### config.mk
export PLATFORM = ihp-sg13g2
export DESIGN_NAME = comm_tx_scheduler
export DESIGN_NICKNAME = d
export VERILOG_FILES = /design/src/rtl/comm_pkg.sv /design/src/rtl/comm_retry_timer.sv /design/src/rtl/comm_tx_scheduler.sv
export SDC_FILE = /design/constraint.sdc
export NUM_CORES = 1
export LEC_CHECK = 0
export ABC_AREA = 1
export BUFFER_PORTS_ARGS = -buffer_cell sg13g2_buf_4
export CAP_MARGIN = 20
export CORE_ASPECT_RATIO = 1.75
export CORE_UTILIZATION = 60
export CTS_BUF_LIST = sg13g2_buf_4 sg13g2_buf_8
export DETAILED_ROUTE_END_ITERATION = 8
export GPL_TIMING_DRIVEN = 0
export PLACE_DENSITY = 0.87
export SLEW_MARGIN = 20
export SYNTH_ARGS = -nofsm -noshare
export SYNTH_HDL_FRONTEND = slang
export SYNTH_SLANG_ARGS = --single-unit
### constraint.sdc
create_clock -name clock -period 2.75 [get_ports clock]
set_clock_uncertainty 0.2 [all_clocks]
set_input_delay 0.6875 -clock clock [delete_from_list [all_inputs] [get_ports clock]]
set_output_delay 0.6875 -clock clock [all_outputs]
set_load 0.05 [all_outputs]
### src/rtl/comm_pkg.sv
// Shared types and widths for the link transmit scheduler.
package comm_pkg;

    localparam int BALL_Y_W = 9;
    localparam int VEL_W    = 4;
    localparam int SCORE_W  = 5;

    typedef enum logic [1:0] {
        MSG_BALL,
        MSG_MISS,
        MSG_NEW_GAME,
        MSG_NEW_GAME_ACK
    } msg_type_t;

    typedef enum logic [1:0] {
        IDLE,
        SEND,
        WAIT_ACK
    } txsched_state_t;

    typedef struct packed {
        logic [BALL_Y_W-1:0] y;
        logic [VEL_W-1:0]    vel_x;
        logic [VEL_W-1:0]    vel_y;
    } ball_payload_t;

    typedef struct packed {
        logic [SCORE_W-1:0] my_score;
        logic [SCORE_W-1:0] your_score;
        logic               serve;
    } miss_payload_t;

endpackage

### src/rtl/comm_retry_timer.sv
// Down-counter used to time out the peer's new_game acknowledgement.
// Saturates at zero, so expired stays high until the next load.
module comm_retry_timer #(
    parameter int unsigned ACK_TIMEOUT = 1_000_000
) (
    input  logic clock,
    input  logic reset_L,
    input  logic load,
    input  logic en,
    output logic expired
);
    localparam int unsigned CW = $clog2(ACK_TIMEOUT + 1);

    logic [CW-1:0] cnt_q, cnt_d;

    // Load wins over counting; hold at zero once reached.
    always_comb begin
        cnt_d = cnt_q;
        if (load)
            cnt_d = CW'(ACK_TIMEOUT);
        else if (en && cnt_q != '0)
            cnt_d = cnt_q - 1'b1;
    end

    // Counter register.
    always_ff @(posedge clock or negedge reset_L) begin
        if (!reset_L) cnt_q <= '0;
        else          cnt_q <= cnt_d;
    end

    assign expired = (cnt_q == '0);

endmodule

### src/rtl/comm_tx_scheduler.sv
// Latches outbound message requests, sends them by fixed priority over the
// sender handshake, and retries new_game until the peer acknowledges it.
module comm_tx_scheduler
    import comm_pkg::*;
#(
    parameter int unsigned ACK_TIMEOUT = 1_000_000,
    parameter int unsigned MAX_RETRY   = 8
) (
    input  logic                clock,
    input  logic                reset_L,
    input  logic                ball_req,
    input  logic [BALL_Y_W-1:0] ball_y_in,
    input  logic [VEL_W-1:0]    vel_x_in,
    input  logic [VEL_W-1:0]    vel_y_in,
    input  logic                miss_req,
    input  logic [SCORE_W-1:0]  my_score_in,
    input  logic [SCORE_W-1:0]  your_score_in,
    input  logic                you_should_serve_in,
    input  logic                new_game_req,
    input  logic                you_serve_first_in,
    input  logic                ack_req,
    input  logic                new_game_ack_rx,
    output logic                send_new_message,
    input  logic                message_sent,
    output logic                ball_message_tx,
    output logic                miss_message_tx,
    output logic                new_game_message_tx,
    output logic                new_game_ack_message_tx,
    output logic [BALL_Y_W-1:0] ball_y_tx,
    output logic [VEL_W-1:0]    velocity_x_tx,
    output logic [VEL_W-1:0]    velocity_y_tx,
    output logic [SCORE_W-1:0]  my_score_tx,
    output logic [SCORE_W-1:0]  your_score_tx,
    output logic                you_should_serve_tx,
    output logic                you_serve_first_tx,
    output logic                link_up,
    output logic                link_error
);
    localparam int unsigned RW = $clog2(MAX_RETRY + 1);

    txsched_state_t state_q, state_d;
    logic           send_q, send_d;
    logic [3:0]     type_q, type_d;
    ball_payload_t  ball_tx_q, ball_tx_d, ball_slot_q, ball_slot_d;
    miss_payload_t  miss_tx_q, miss_tx_d, miss_slot_q, miss_slot_d;
    logic           first_tx_q, first_tx_d, ng_first_q, ng_first_d;
    logic           ball_pend_q, ball_pend_d, miss_pend_q, miss_pend_d;
    logic           ng_pend_q, ng_pend_d, ack_pend_q, ack_pend_d;
    logic [RW-1:0]  retry_q, retry_d;
    logic           await_q, await_d;
    logic           link_up_q, link_up_d, link_error_q, link_error_d;
    logic           tmr_load, tmr_expired, take;
    msg_type_t      take_type;

    // await_q marks an outstanding new_game; the timer keeps running while an
    // ack is squeezed in between, so expiry is not pushed out by our own sends.
    comm_retry_timer #(.ACK_TIMEOUT(ACK_TIMEOUT)) u_timer (
        .clock   (clock),
        .reset_L (reset_L),
        .load    (tmr_load),
        .en      (await_q),
        .expired (tmr_expired)
    );

    // Next-state: FSM and slot consumption first, then request capture so a
    // pulse landing on the consume cycle re-arms its slot with the new payload.
    always_comb begin
        state_d      = state_q;
        send_d       = send_q;
        type_d       = type_q;
        ball_tx_d    = ball_tx_q;
        miss_tx_d    = miss_tx_q;
        first_tx_d   = first_tx_q;
        ball_pend_d  = ball_pend_q;
        ball_slot_d  = ball_slot_q;
        miss_pend_d  = miss_pend_q;
        miss_slot_d  = miss_slot_q;
        ng_pend_d    = ng_pend_q;
        ng_first_d   = ng_first_q;
        ack_pend_d   = ack_pend_q;
        retry_d      = retry_q;
        await_d      = await_q;
        link_up_d    = link_up_q;
        link_error_d = link_error_q;
        tmr_load     = 1'b0;
        take         = 1'b0;
        take_type    = MSG_BALL;

        case (state_q)
            IDLE: begin
                take = 1'b1;
                if (ack_pend_q)       take_type = MSG_NEW_GAME_ACK;
                else if (ng_pend_q)   take_type = MSG_NEW_GAME;
                else if (miss_pend_q) take_type = MSG_MISS;
                else if (ball_pend_q) take_type = MSG_BALL;
                else                  take      = 1'b0;
            end
            SEND: begin
                if (message_sent) begin
                    send_d     = 1'b0;
                    type_d     = '0;
                    ball_tx_d  = '0;
                    miss_tx_d  = '0;
                    first_tx_d = 1'b0;
                    if (type_q[MSG_NEW_GAME]) begin
                        tmr_load = 1'b1;
                        await_d  = 1'b1;
                        state_d  = WAIT_ACK;
                    end else begin
                        state_d  = await_q ? WAIT_ACK : IDLE;
                    end
                end
            end
            WAIT_ACK: begin
                if (new_game_ack_rx) begin
                    link_up_d = 1'b1;
                    retry_d   = '0;
                    await_d   = 1'b0;
                    state_d   = IDLE;
                end else if (ack_pend_q) begin
                    take      = 1'b1;
                    take_type = MSG_NEW_GAME_ACK;
                end else if (tmr_expired) begin
                    await_d = 1'b0;
                    state_d = IDLE;
                    if (retry_q < RW'(MAX_RETRY)) begin
                        ng_pend_d = 1'b1;
                        retry_d   = retry_q + 1'b1;
                    end else begin
                        link_error_d = 1'b1;
                    end
                end
            end
            default: state_d = IDLE;
        endcase

        if (take) begin
            state_d    = SEND;
            send_d     = 1'b1;
            type_d     = '0;
            type_d[take_type] = 1'b1;
            ball_tx_d  = '0;
            miss_tx_d  = '0;
            first_tx_d = 1'b0;
            case (take_type)
                MSG_BALL:     begin ball_tx_d  = ball_slot_q; ball_pend_d = 1'b0; end
                MSG_MISS:     begin miss_tx_d  = miss_slot_q; miss_pend_d = 1'b0; end
                MSG_NEW_GAME: begin first_tx_d = ng_first_q;  ng_pend_d   = 1'b0; end
                default:      ack_pend_d = 1'b0;
            endcase
        end

        if (ball_req) begin
            ball_pend_d = 1'b1;
            ball_slot_d = '{y: ball_y_in, vel_x: vel_x_in, vel_y: vel_y_in};
        end
        if (miss_req) begin
            miss_pend_d = 1'b1;
            miss_slot_d = '{my_score: my_score_in, your_score: your_score_in,
                            serve: you_should_serve_in};
        end
        if (ack_req)
            ack_pend_d = 1'b1;
        // A fresh new_game abandons any outstanding one and restarts the retries.
        if (new_game_req) begin
            ng_pend_d  = 1'b1;
            ng_first_d = you_serve_first_in;
            link_up_d  = 1'b0;
            retry_d    = '0;
            await_d    = 1'b0;
            if (state_d == WAIT_ACK) state_d = IDLE;
        end
    end

    // State, slot and output registers.
    always_ff @(posedge clock or negedge reset_L) begin
        if (!reset_L) begin
            state_q      <= IDLE;
            send_q       <= 1'b0;
            type_q       <= '0;
            ball_tx_q    <= '0;
            miss_tx_q    <= '0;
            first_tx_q   <= 1'b0;
            ball_pend_q  <= 1'b0;
            ball_slot_q  <= '0;
            miss_pend_q  <= 1'b0;
            miss_slot_q  <= '0;
            ng_pend_q    <= 1'b0;
            ng_first_q   <= 1'b0;
            ack_pend_q   <= 1'b0;
            retry_q      <= '0;
            await_q      <= 1'b0;
            link_up_q    <= 1'b0;
            link_error_q <= 1'b0;
        end else begin
            state_q      <= state_d;
            send_q       <= send_d;
            type_q       <= type_d;
            ball_tx_q    <= ball_tx_d;
            miss_tx_q    <= miss_tx_d;
            first_tx_q   <= first_tx_d;
            ball_pend_q  <= ball_pend_d;
            ball_slot_q  <= ball_slot_d;
            miss_pend_q  <= miss_pend_d;
            miss_slot_q  <= miss_slot_d;
            ng_pend_q    <= ng_pend_d;
            ng_first_q   <= ng_first_d;
            ack_pend_q   <= ack_pend_d;
            retry_q      <= retry_d;
            await_q      <= await_d;
            link_up_q    <= link_up_d;
            link_error_q <= link_error_d;
        end
    end

    assign send_new_message        = send_q;
    assign ball_message_tx         = type_q[MSG_BALL];
    assign miss_message_tx         = type_q[MSG_MISS];
    assign new_game_message_tx     = type_q[MSG_NEW_GAME];
    assign new_game_ack_message_tx = type_q[MSG_NEW_GAME_ACK];
    assign ball_y_tx               = ball_tx_q.y;
    assign velocity_x_tx           = ball_tx_q.vel_x;
    assign velocity_y_tx           = ball_tx_q.vel_y;
    assign my_score_tx             = miss_tx_q.my_score;
    assign your_score_tx           = miss_tx_q.your_score;
    assign you_should_serve_tx     = miss_tx_q.serve;
    assign you_serve_first_tx      = first_tx_q;
    assign link_up                 = link_up_q;
    assign link_error              = link_error_q;

endmodule
### ihp-sg13g2_excerpts/config.mk
# Excerpt of ihp-sg13g2/config.mk
# A value set with ?= is a default, which the design's own settings replace.
export DONT_USE_CELLS += \
sg13g2_lgcp_1 \
sg13g2_sighold \
sg13g2_slgcp_1 \
sg13g2_dfrbp_2
export CORE_MARGIN ?= 17.5
export PLACE_DENSITY ?= 0.65
export MIN_ROUTING_LAYER    ?= Metal2
export MAX_ROUTING_LAYER    ?= Metal5
### ihp-sg13g2_excerpts/tech.lef
# Excerpt of ihp-sg13g2/lef/sg13g2_tech.lef
LAYER Metal1
  TYPE ROUTING ;
  DIRECTION HORIZONTAL ;
  PITCH 0.42 ;
  WIDTH 0.16 ;
END Metal1
LAYER Metal2
  TYPE ROUTING ;
  DIRECTION VERTICAL ;
  PITCH 0.48 ;
  WIDTH 0.20 ;
END Metal2
LAYER Metal3
  TYPE ROUTING ;
  DIRECTION HORIZONTAL ;
  PITCH 0.42 ;
  WIDTH 0.20 ;
END Metal3
LAYER Metal4
  TYPE ROUTING ;
  DIRECTION VERTICAL ;
  PITCH 0.48 ;
  WIDTH 0.20 ;
END Metal4
LAYER Metal5
  TYPE ROUTING ;
  DIRECTION HORIZONTAL ;
  PITCH 0.42 ;
  WIDTH 0.20 ;
END Metal5
# Excerpt of ihp-sg13g2/lef/sg13g2_stdcell.lef
SITE CoreSite
  CLASS CORE ;
  SIZE 0.48 BY 3.78 ;
END CoreSite
### ihp-sg13g2_excerpts/setRC.tcl
# Excerpt of ihp-sg13g2/setRC.tcl
# Resistance in kohm and capacitance in pF, per um of wire. Final timing uses extracted values instead.
set_layer_rc -layer Metal2 -resistance 2.53519E-03 -capacitance 1.69121E-04
set_layer_rc -layer Metal3 -resistance 1.54329E-03 -capacitance 1.82832E-04
set_layer_rc -layer Metal4 -resistance 6.31424E-04 -capacitance 1.66454E-04
set_layer_rc -layer Metal5 -resistance 6.84051E-04 -capacitance 8.57431E-05
set_wire_rc -signal -resistance 2.07259E-03 -capacitance 1.73072E-04
set_wire_rc -clock -resistance 2.48603E-03 -capacitance 1.44812E-04
### ihp-sg13g2_excerpts/cells.lib
/* Excerpt of the cell library that the flow read, with its values unchanged. It holds, for a
   selection of cell families, the type with the most instances after synthesis. It also covers part
   of the worst setup path after synthesis. Some of that path's arcs have their delay table, in
   full. Of an arc's conditions, only those that set its delay on the path are kept. Further tables
   are examples, with their first few index points only. Other cells, attributes and tables are
   omitted. */
/* ihp-sg13g2/lib/sg13g2_stdcell_typ_1p20V_25C.lib */
library (sg13g2_stdcell_typ_1p20V_25C) {
  delay_model : table_lookup;
  capacitive_load_unit (1,pf);
  leakage_power_unit : "1pW";
  time_unit : "1ns";
  voltage_unit : "1V";
  nom_temperature : 25;
  nom_voltage : 1.2;
  operating_conditions (sg13g2_stdcell_typ_1p20V_25C) {
    process : 1;
    temperature : 25;
    voltage : 1.2;
  }
  lu_table_template (TIMING_DELAY_7x7ds1) {
    variable_1 : input_net_transition;
    variable_2 : total_output_net_capacitance;
  }
  power_lut_template (passive_POWER_7x1ds1) {
    variable_1 : input_transition_time;
  }
  cell (sg13g2_a22oi_1) {
    area : 10.8486;
    pin (Y) {
      direction : "output";
      function : "!((A1*A2)+(B1*B2))";
      timing () {
        related_pin : "B2";
        timing_sense : negative_unate;
        timing_type : combinational;
        when : "(A1 * !A2)";
        cell_fall (TIMING_DELAY_7x7ds1) {
          index_1 ("0.0186, 0.0966, 0.174, 0.3294, 0.6408, 1.263, 2.5074");
          index_2 ("0.001, 0.0234, 0.039, 0.0648, 0.108, 0.18, 0.3");
          values ( \
            "0.0346027, 0.128508, 0.192537, 0.297978, 0.474808, 0.768829, 1.25867", \
            "0.0598503, 0.170419, 0.23514, 0.340913, 0.517417, 0.811947, 1.30177", \
            "0.0741788, 0.206527, 0.275347, 0.382694, 0.559502, 0.853616, 1.34394", \
            "0.0935818, 0.263053, 0.343488, 0.461037, 0.642365, 0.936887, 1.42612", \
            "0.1207, 0.346919, 0.449692, 0.590871, 0.795374, 1.10384, 1.59528", \
            "0.156251, 0.466003, 0.601299, 0.786018, 1.0386, 1.39681, 1.92503", \
            "0.202641, 0.623543, 0.812434, 1.06019, 1.39482, 1.84742, 2.47895" \
          );
        }
      }
    }
    pin (A1) {
      direction : "input";
      capacitance : 0.00310361;
      rise_capacitance : 0.00308057;
      fall_capacitance : 0.00312665;
    }
    pin (A2) {
      direction : "input";
      capacitance : 0.00309569;
      rise_capacitance : 0.00314706;
      fall_capacitance : 0.00304433;
    }
    pin (B1) {
      direction : "input";
      capacitance : 0.00303787;
      rise_capacitance : 0.00317505;
      fall_capacitance : 0.0029007;
    }
    pin (B2) {
      direction : "input";
      capacitance : 0.00301539;
      rise_capacitance : 0.00307879;
      fall_capacitance : 0.002952;
    }
  }
  cell (sg13g2_buf_1) {
    area : 7.2576;
    pin (X) {
      direction : "output";
      function : "A";
      timing () {
        related_pin : "A";
        timing_sense : positive_unate;
        timing_type : combinational;
        cell_fall (TIMING_DELAY_7x7ds1) {
          index_1 ("0.0186, 0.0966, 0.174, 0.3294, 0.6408, 1.263, 2.5074");
          index_2 ("0.001, 0.0234, 0.039, 0.0648, 0.108, 0.18, 0.3");
          values ( \
            "0.0526983, 0.107891, 0.142774, 0.200168, 0.296146, 0.455843, 0.722237", \
            "0.0854813, 0.142136, 0.177085, 0.234525, 0.330515, 0.491617, 0.756459", \
            "0.105421, 0.163464, 0.198522, 0.256115, 0.352066, 0.511884, 0.778005", \
            "0.132725, 0.194589, 0.229552, 0.287209, 0.383192, 0.54323, 0.809102", \
            "0.16867, 0.237272, 0.27227, 0.32979, 0.425438, 0.585066, 0.851331", \
            "0.212305, 0.292907, 0.329177, 0.387075, 0.482603, 0.641712, 0.908017", \
            "0.262584, 0.362418, 0.402889, 0.463657, 0.559591, 0.719389, 0.985341" \
          );
        }
      }
    }
    pin (A) {
      direction : "input";
      capacitance : 0.00226339;
      rise_capacitance : 0.00229273;
      fall_capacitance : 0.00223405;
    }
  }
  cell (sg13g2_dfrbpq_1) {
    area : 48.9888;
    cell_leakage_power : 510.516;
    pin (Q) {
      direction : "output";
      function : "IQ";
    }
    pin (CLK) {
      direction : "input";
      capacitance : 0.00276968;
      rise_capacitance : 0.00296935;
      fall_capacitance : 0.00253673;
      internal_power () {
        rise_power (passive_POWER_7x1ds1) {
          index_1 ("0.0186, 0.0966");
          values ( \
            "0.0110468, 0.0106605" \
          );
        }
      }
    }
    pin (D) {
      direction : "input";
      capacitance : 0.00141962;
      rise_capacitance : 0.00140953;
      fall_capacitance : 0.00142972;
    }
    pin (RESET_B) {
      direction : "input";
      capacitance : 0.00508666;
      rise_capacitance : 0.00509659;
      fall_capacitance : 0.00507838;
    }
    ff (IQ,IQN) {
      clear : "RESET_B'";
      clocked_on : "CLK";
      next_state : "D";
    }
  }
  cell (sg13g2_nand2_1) {
    area : 7.2576;
    cell_leakage_power : 81.2456;
    pin (Y) {
      direction : "output";
      function : "!(A*B)";
    }
    pin (A) {
      direction : "input";
      capacitance : 0.00288593;
      rise_capacitance : 0.00292764;
      fall_capacitance : 0.00284422;
    }
    pin (B) {
      direction : "input";
      capacitance : 0.00297812;
      rise_capacitance : 0.00309603;
      fall_capacitance : 0.0028602;
    }
  }
  cell (sg13g2_o21ai_1) {
    area : 9.072;
    cell_leakage_power : 126.64;
    pin (Y) {
      direction : "output";
      function : "!((A1+A2)*B1)";
    }
    pin (A1) {
      direction : "input";
      capacitance : 0.00337155;
      rise_capacitance : 0.00346418;
      fall_capacitance : 0.00327892;
    }
    pin (A2) {
      direction : "input";
      capacitance : 0.0033406;
      rise_capacitance : 0.00352754;
      fall_capacitance : 0.00315366;
    }
    pin (B1) {
      direction : "input";
      capacitance : 0.00320963;
      rise_capacitance : 0.00329962;
      fall_capacitance : 0.00311964;
    }
  }
}
# [Word level (Yosys, flattened, before mapping)]
# Cells that the tools add are included.
[totals] word_cells=152 inputBits=37 register_bits=96
[op_classes] addsub=2 n_lt_le_gt_ge=3 bitwise_logic=3 n_reduce_logical=28 eq_ne=11 mux=79
[op_table] cell="2-to-1 mux 17 bit" n=4
[op_table] cell="2-to-1 mux 11 bit" n=4
[op_table] cell="2-to-1 mux 1 bit" n=42
[op_table] cell="2-to-1 mux 20 bit" n=2
[op_table] cell="2-to-1 mux 4 bit" n=9
[op_table] cell="2-to-1 mux 2 bit" n=13
[op_table] cell="logical NOT 20 bit" n=1
[op_table] cell="nonzero test 2 bit" n=10
[op_table] cell="nonzero test 20 bit" n=1
[op_table] cell="subtractor 20 x 1 -> 20 bit, second input constant" n=1
[op_table] cell="AND reduction 2 bit" n=5
[op_table] cell="AND reduction 5 bit" n=2
[op_table] cell="inequality test 3 bit, second input constant" n=3
[op_table] cell="nonzero test 3 bit" n=3
[op_table] cell="inequality test 4 bit, second input constant" n=2
[op_table] cell="equality test 2 bit, second input constant" n=3
[op_table] cell="case mux 2 bit (3 select lines)" n=1
[op_table] cell="adder 4 x 1 -> 4 bit, second input constant" n=1
[op_table] cell="equality test 2 x 1 -> 1 bit, second input constant" n=2
[op_table] cell="logical NOT 2 bit" n=2
[op_table] cell="< comparator 4 bit, second input constant" n=1
[op_table] cell="case mux 1 bit (2 select lines)" n=2
[op_table] cell="case mux 2 bit (2 select lines)" n=1
[op_table] cell="AND reduction 4 bit" n=1
[op_table] cell="other kinds (7)" n=10

# [Longest topological paths before layout]
[logic_depth] depth_word=9 depth_mapped=11 mapped_depth_nobuf=11

# [Hierarchy]
# Synthesis repeated with hierarchy kept, for this count alone.
[unflattened] hier_cells=438 area_unflattened_um2=8006.9
[by_module_without_submodules] mod="comm_tx_scheduler" instances=1 cells_per_inst=291 area_each_um2=5882.2 seq_area_each_um2=3723.1
[by_module_without_submodules] mod="comm_retry_timer" instances=1 cells_per_inst=147 area_each_um2=2124.7 seq_area_each_um2=979.8

# [Least setup slack after synthesis]
# OpenSTA, ideal clock, no wires.
[synth_path] path_type="input-to-reg" from="input new_game_ack_rx" to="register ball_tx_q, in the netlist ball_y_tx[1]" setup_ps=130 t_arrival_ps=1434 stages=6 slack_ps=985 path_cell_list="nor3_2 a22oi_1 a21oi_2 nand2_2 buf_1 o21ai_1"
[synth_via] elab_chain_len=5 word_cells_on_any_way=10 classes_between="mux: 6; reduce/logical: 4"
[synth_lines] element="start, declared" line_no="comm_tx_scheduler.sv:22" source="input logic new_game_ack_rx,"
[synth_lines] element="2-to-1 mux 2 bit" line_no="comm_tx_scheduler.sv:115" source="if (new_game_ack_rx) begin"
[synth_lines] element="case mux 2 bit (2 select lines)" line_no="comm_tx_scheduler.sv:89" source="case (state_q)"
[synth_lines] element="logical NOT 2 bit" line_no="comm_tx_scheduler.sv:145" source="case (take_type)"
[synth_lines] element="2-to-1 mux 17 bit" line_no="comm_tx_scheduler.sv:145"
[synth_lines] element="2-to-1 mux 17 bit" line_no="comm_tx_scheduler.sv:137" source="if (take) begin"
[synth_lines] element="end signal, assigned" line_no="comm_tx_scheduler.sv:199" source="ball_tx_q <= ball_tx_d;"
[synth_lines] element="end, declared" line_no="comm_tx_scheduler.sv:44" source="ball_payload_t ball_tx_q, ball_tx_d, ball_slot_q, ball_slot_d;"
# Parallel ways exist; a longest one is shown, timed or not.
# A chain may end at the register's enable or synchronous reset.

# [Worst setup path in the final report]
[layout_path] from="input new_game_ack_rx" to="register ball_tx_q, in the netlist ball_y_tx[4]"
# The elaborated chain is that of the path after synthesis.

# [Use of the excerpt's cells after synthesis]
[synth_cell_usage] lib_cell="dfrbpq_1" n=96 total_area_um2=4702.9
[synth_cell_usage] lib_cell="o21ai_1" n=80 total_area_um2=725.8
[synth_cell_usage] lib_cell="nand2_1" n=80 total_area_um2=580.6
[synth_cell_usage] lib_cell="buf_1" n=12 total_area_um2=87.1
[synth_cell_usage] lib_cell="a22oi_1" n=2 total_area_um2=21.7
[synth_cell_usage] lib_cell="types not in the excerpt (17)" n=177 total_area_um2=1404.3
[synth_cell_usage] lib_cell="all cells" n=447 total_area_um2=7522.4

# [Cell delays on the worst setup path before layout]
# OpenSTA, ideal clock, no wires.
[synth_path_start] path_type="input-to-reg" input_arrival_ns=0.6875
[synth_path_arcs] lib_cell="nor3_2" arc="B->Y" edge_in_out="fall->rise" input_slew_ns=0.0000 load_cap_pF=0.0116 arc_delay_ns=0.1060 t_out_ns=0.7934
[synth_path_arcs] lib_cell="a22oi_1" arc="B2->Y" edge_in_out="rise->fall" input_slew_ns=0.1135 load_cap_pF=0.0142 arc_delay_ns=0.1309 t_out_ns=0.9244
[synth_path_arcs] lib_cell="a21oi_2" arc="B1->Y" edge_in_out="fall->rise" input_slew_ns=0.1170 load_cap_pF=0.0167 arc_delay_ns=0.1218 t_out_ns=1.0461
[synth_path_arcs] lib_cell="nand2_2" arc="A->Y" edge_in_out="rise->fall" input_slew_ns=0.1069 load_cap_pF=0.0302 arc_delay_ns=0.1295 t_out_ns=1.1757
[synth_path_arcs] lib_cell="buf_1" arc="A->X" edge_in_out="fall->fall" input_slew_ns=0.1164 load_cap_pF=0.0315 arc_delay_ns=0.1658 t_out_ns=1.3414
[synth_path_arcs] lib_cell="o21ai_1" arc="A2->Y" edge_in_out="fall->rise" input_slew_ns=0.1047 load_cap_pF=0.0014 arc_delay_ns=0.0931 t_out_ns=1.4345
[synth_path_end] t_arrival_ns=1.4345 t_required_ns=2.4199 slack_ns=0.9854

==> flow_summary.yaml <==
clock_tree:
  cts_hold_buf: 0
  clkLatencyLatePin_ns: 0.23
  cts.sinks: 96
  cts_resized: 0
  htreeDepth: 4
  post-cts-setup-buffers: 0
  numCtsBuffers: 17
  clk_pin_slew_worst_paths_ns: 0.03
  cts_root_buf: "buf_8"
  cts_tree: "done"
  clockBufferDepth: 2
logic_synthesis:
  ys_types: 22
  seq_area_frac_synth: 0.6252
  ys_warn_count: 1
  synth_top_area_frac: 0.6252
  mappedNetlistArea_um2: 7523
  synth_area_leaders: "dfrbpq_1 (63%), o21ai_1 (9.6%), nand2_1 (7.7%), inv_1 (5.3%), nor2_1 (2.9%)"
  netlist_instances: 447
  synth_fp_nets: 484
  postSynthAreaPerCell_um2: 16.83
  synth_top_area_cell: "dfrbpq_1"
  ys_seq_elements: 96
worst_setup_path:
  required_ns: 2.64
  r2r_slack_ns: 0.86
  arrival_ns: 1.93
  critPathMaxFanout: 8
  start_kind: "input pin"
  end_kind: "flop"
  crit_type: "input pin to flop"
run:
  drv_cap: 0
placed_design:
  portBuffers: 71
  routabilityCongestion: 0.4995
  dp_hpwl_mm: 11.62
  dp.cells: 548
drt:
  num_vias: 3444
  drt-total-wl_mm: 14.83
  detail_route.wl_per_cell_um: 26.25
  wl_metal4_um: 895
  drtIter0Drc: 251
  route.detailed.drc: 0
  drt_pass1_iterations: 4
  wl_metal2_mm: 8.707
  wl_metal3_mm: 5.223
  ant_nets: 0
  routed_via_density: 6.096
cells_and_area:
  layoutNonFillerInstCount: 565
  fin_util: 0.7602
  multi_input_area_um2: 2312
  layout-drive-gt1-share: 0.1841
  final-seq-area_um2: 4703
  fillCellCount: 479
  diodes: 0
  syn2layout_area_growth_pct: 21.92
  finalNetCount: 604
sta:
  period_share: 0.7434
  relSlewSlack: 0.8720
  clock.fmax_mhz: 489.1
  rsz0062_at_grt: "no"
  final_max_slew_viol_count: 0
  worstMarginPinSlew_ns: 0.3211
  whs_ns: 0.09167
  setup_viol: 0
  setup_tns_ns: 0
  hold_viol_final: 0
  finalCriticalPeriod_ns: 2.044
  drv_fanout: 1
global_routing:
  antenna_found_initial: 0
  grt_max_degree: 17
  grt_overflow: 0
  grt_pass1_vias: 3440
  grt_pass1_wl_mm: 23.31
  grt_use_total: 0.09789
floorplanning:
  start_util: 0.6235
  die_h_um: 183.1
  taps: 0
  rows: 38
  design.core.area_um2: 12070
  dieArea_um2: 21910
  pin_count: 73
  die_x_um: 119.6
run_status:
  status: "finished, violations left"
  violations: "max-fanout violations"
power_and_ir_drop:
  irDropWorstVdd_mv: 2.752
  powerDensity_nw_per_um2: 380.4
  cellLeakagePower_uw: 0.2529
worst_hold_path:
  hp-class: "flop to flop"
==> metrics by stage <==
step,instance area (um^2),total power [uW],setup WS [ns]
2_1_floorplan,7523,2497,0.9854
3_3_place_gp,8553,2660,0.6433
3_5_place_dp,8771,2719,0.4920
4_1_cts,9172,3497,0.7285
5_1_grt,9172,3621,0.5893
6_report,9172,3489,0.7055
==> final timing paths <==
kind                       cells past startpoint                 to        startpoint
max                                            9       ball_y_tx[4]   new_game_ack_rx
min                                            1         link_error        link_error
max reg2reg                                   11   u_timer.cnt_q[8]  u_timer.cnt_q[0]
min reg2reg                                    1         link_error        link_error
max in group asynchronous                      5   your_score_tx[1]           reset_L
min in group asynchronous                      2  u_timer.cnt_q[19]           reset_L
==> layout by cell type (no fill, tap or decap), types with 2 or more instances in the layout <==
master    Yosys  routed
a21o_1        4       4
a21oi_1       9       9
a22oi_1       2       2
buf_1        12      42
buf_4         0      71
buf_8         1      18
dfrbpq_1     96      96
inv_1        73      73
nand2_1      80      80
nand2_2       8       8
nand2b_1      5       5
nand3_1      12      12
nand4_1       7       7
nor2_1       30      30
nor2_2        2       2
nor2b_1       2       2
nor3_1       13      13
nor3_2        2       2
o21ai_1      80      80
xnor2_1       6       6
==> Yosys cell counts <==
| library cell | number |
|---|---|
| a21oi_1 | 9 |
| nor2_2 | 2 |
| buf_8 | 1 |
| nor2b_2 | 1 |
| nand2_1 | 80 |
| nand2_2 | 8 |
| nor2b_1 | 2 |
| a22oi_1 | 2 |
| nand2b_1 | 5 |
| nand3_1 | 12 |
| dfrbpq_1 | 96 |
| o21ai_1 | 80 |
| a21oi_2 | 1 |
| xnor2_1 | 6 |
| nor3_2 | 2 |
| nor2_1 | 30 |
| a21o_1 | 4 |
| or2_2 | 1 |
| buf_1 | 12 |
| nand4_1 | 7 |
| nor3_1 | 13 |
| inv_1 | 73 |
==> critical path, cell delays in order <==
cell and delay, ns:
buf_4 0.06, nor3_2 0.13, a22oi_1 0.19, a21oi_2 0.16, nand2_2 0.10, buf_1 0.17
buf_1 0.12, buf_1 0.17, o21ai_1 0.13
==> layout make-up <==
type / instances / area share
flip-flops and latches: 96 / 0.5128
inverters: 73 / 0.04332
multi-input cells: 265 / 0.2520
clock buffers: 17 / 0.04372
repair buffers: 101 / 0.1361
plain buffers: 13 / 0.01207
==> power breakdown <==
part / switching, uW / internal, uW / total, uW
Combinational: 353 / 189 / 542
Clock: 322 / 450 / 772
Sequential: 79.3 / 2100 / 2180
Total: 755 / 2730 / 3490
==> kinds of logic (layout without fill, tap and decap cells) <==
family	Yosys count	in the layout	synth area share
xor+xnor	6	6	0.01158
simple gates	163	163	0.1768
compound gates	96	96	0.1189
buf+inv	86	204	0.06754
flops	96	96	0.6252
==> state kept, by name, summed over array words and instances, names as in the netlist, 4 cells and up <==
register,count
my_score_tx,5
ball_slot_q,17
miss_slot_q,11
type_q,4
your_score_tx,5
retry_q,4
velocity_x_tx,4
u_timer.cnt_q,20
ball_y_tx,9
velocity_y_tx,4
==> per-layer routing <==
layer,global-route usage,vias up,part of all wire
Metal5,0,-,0.00020
Metal4,0.005900,2,0.060
Metal3,0.1215,134,0.35
Metal2,0.2823,1564,0.59
Metal1,-,1744,-
Note: power is estimated with default switching activity, not from simulation.
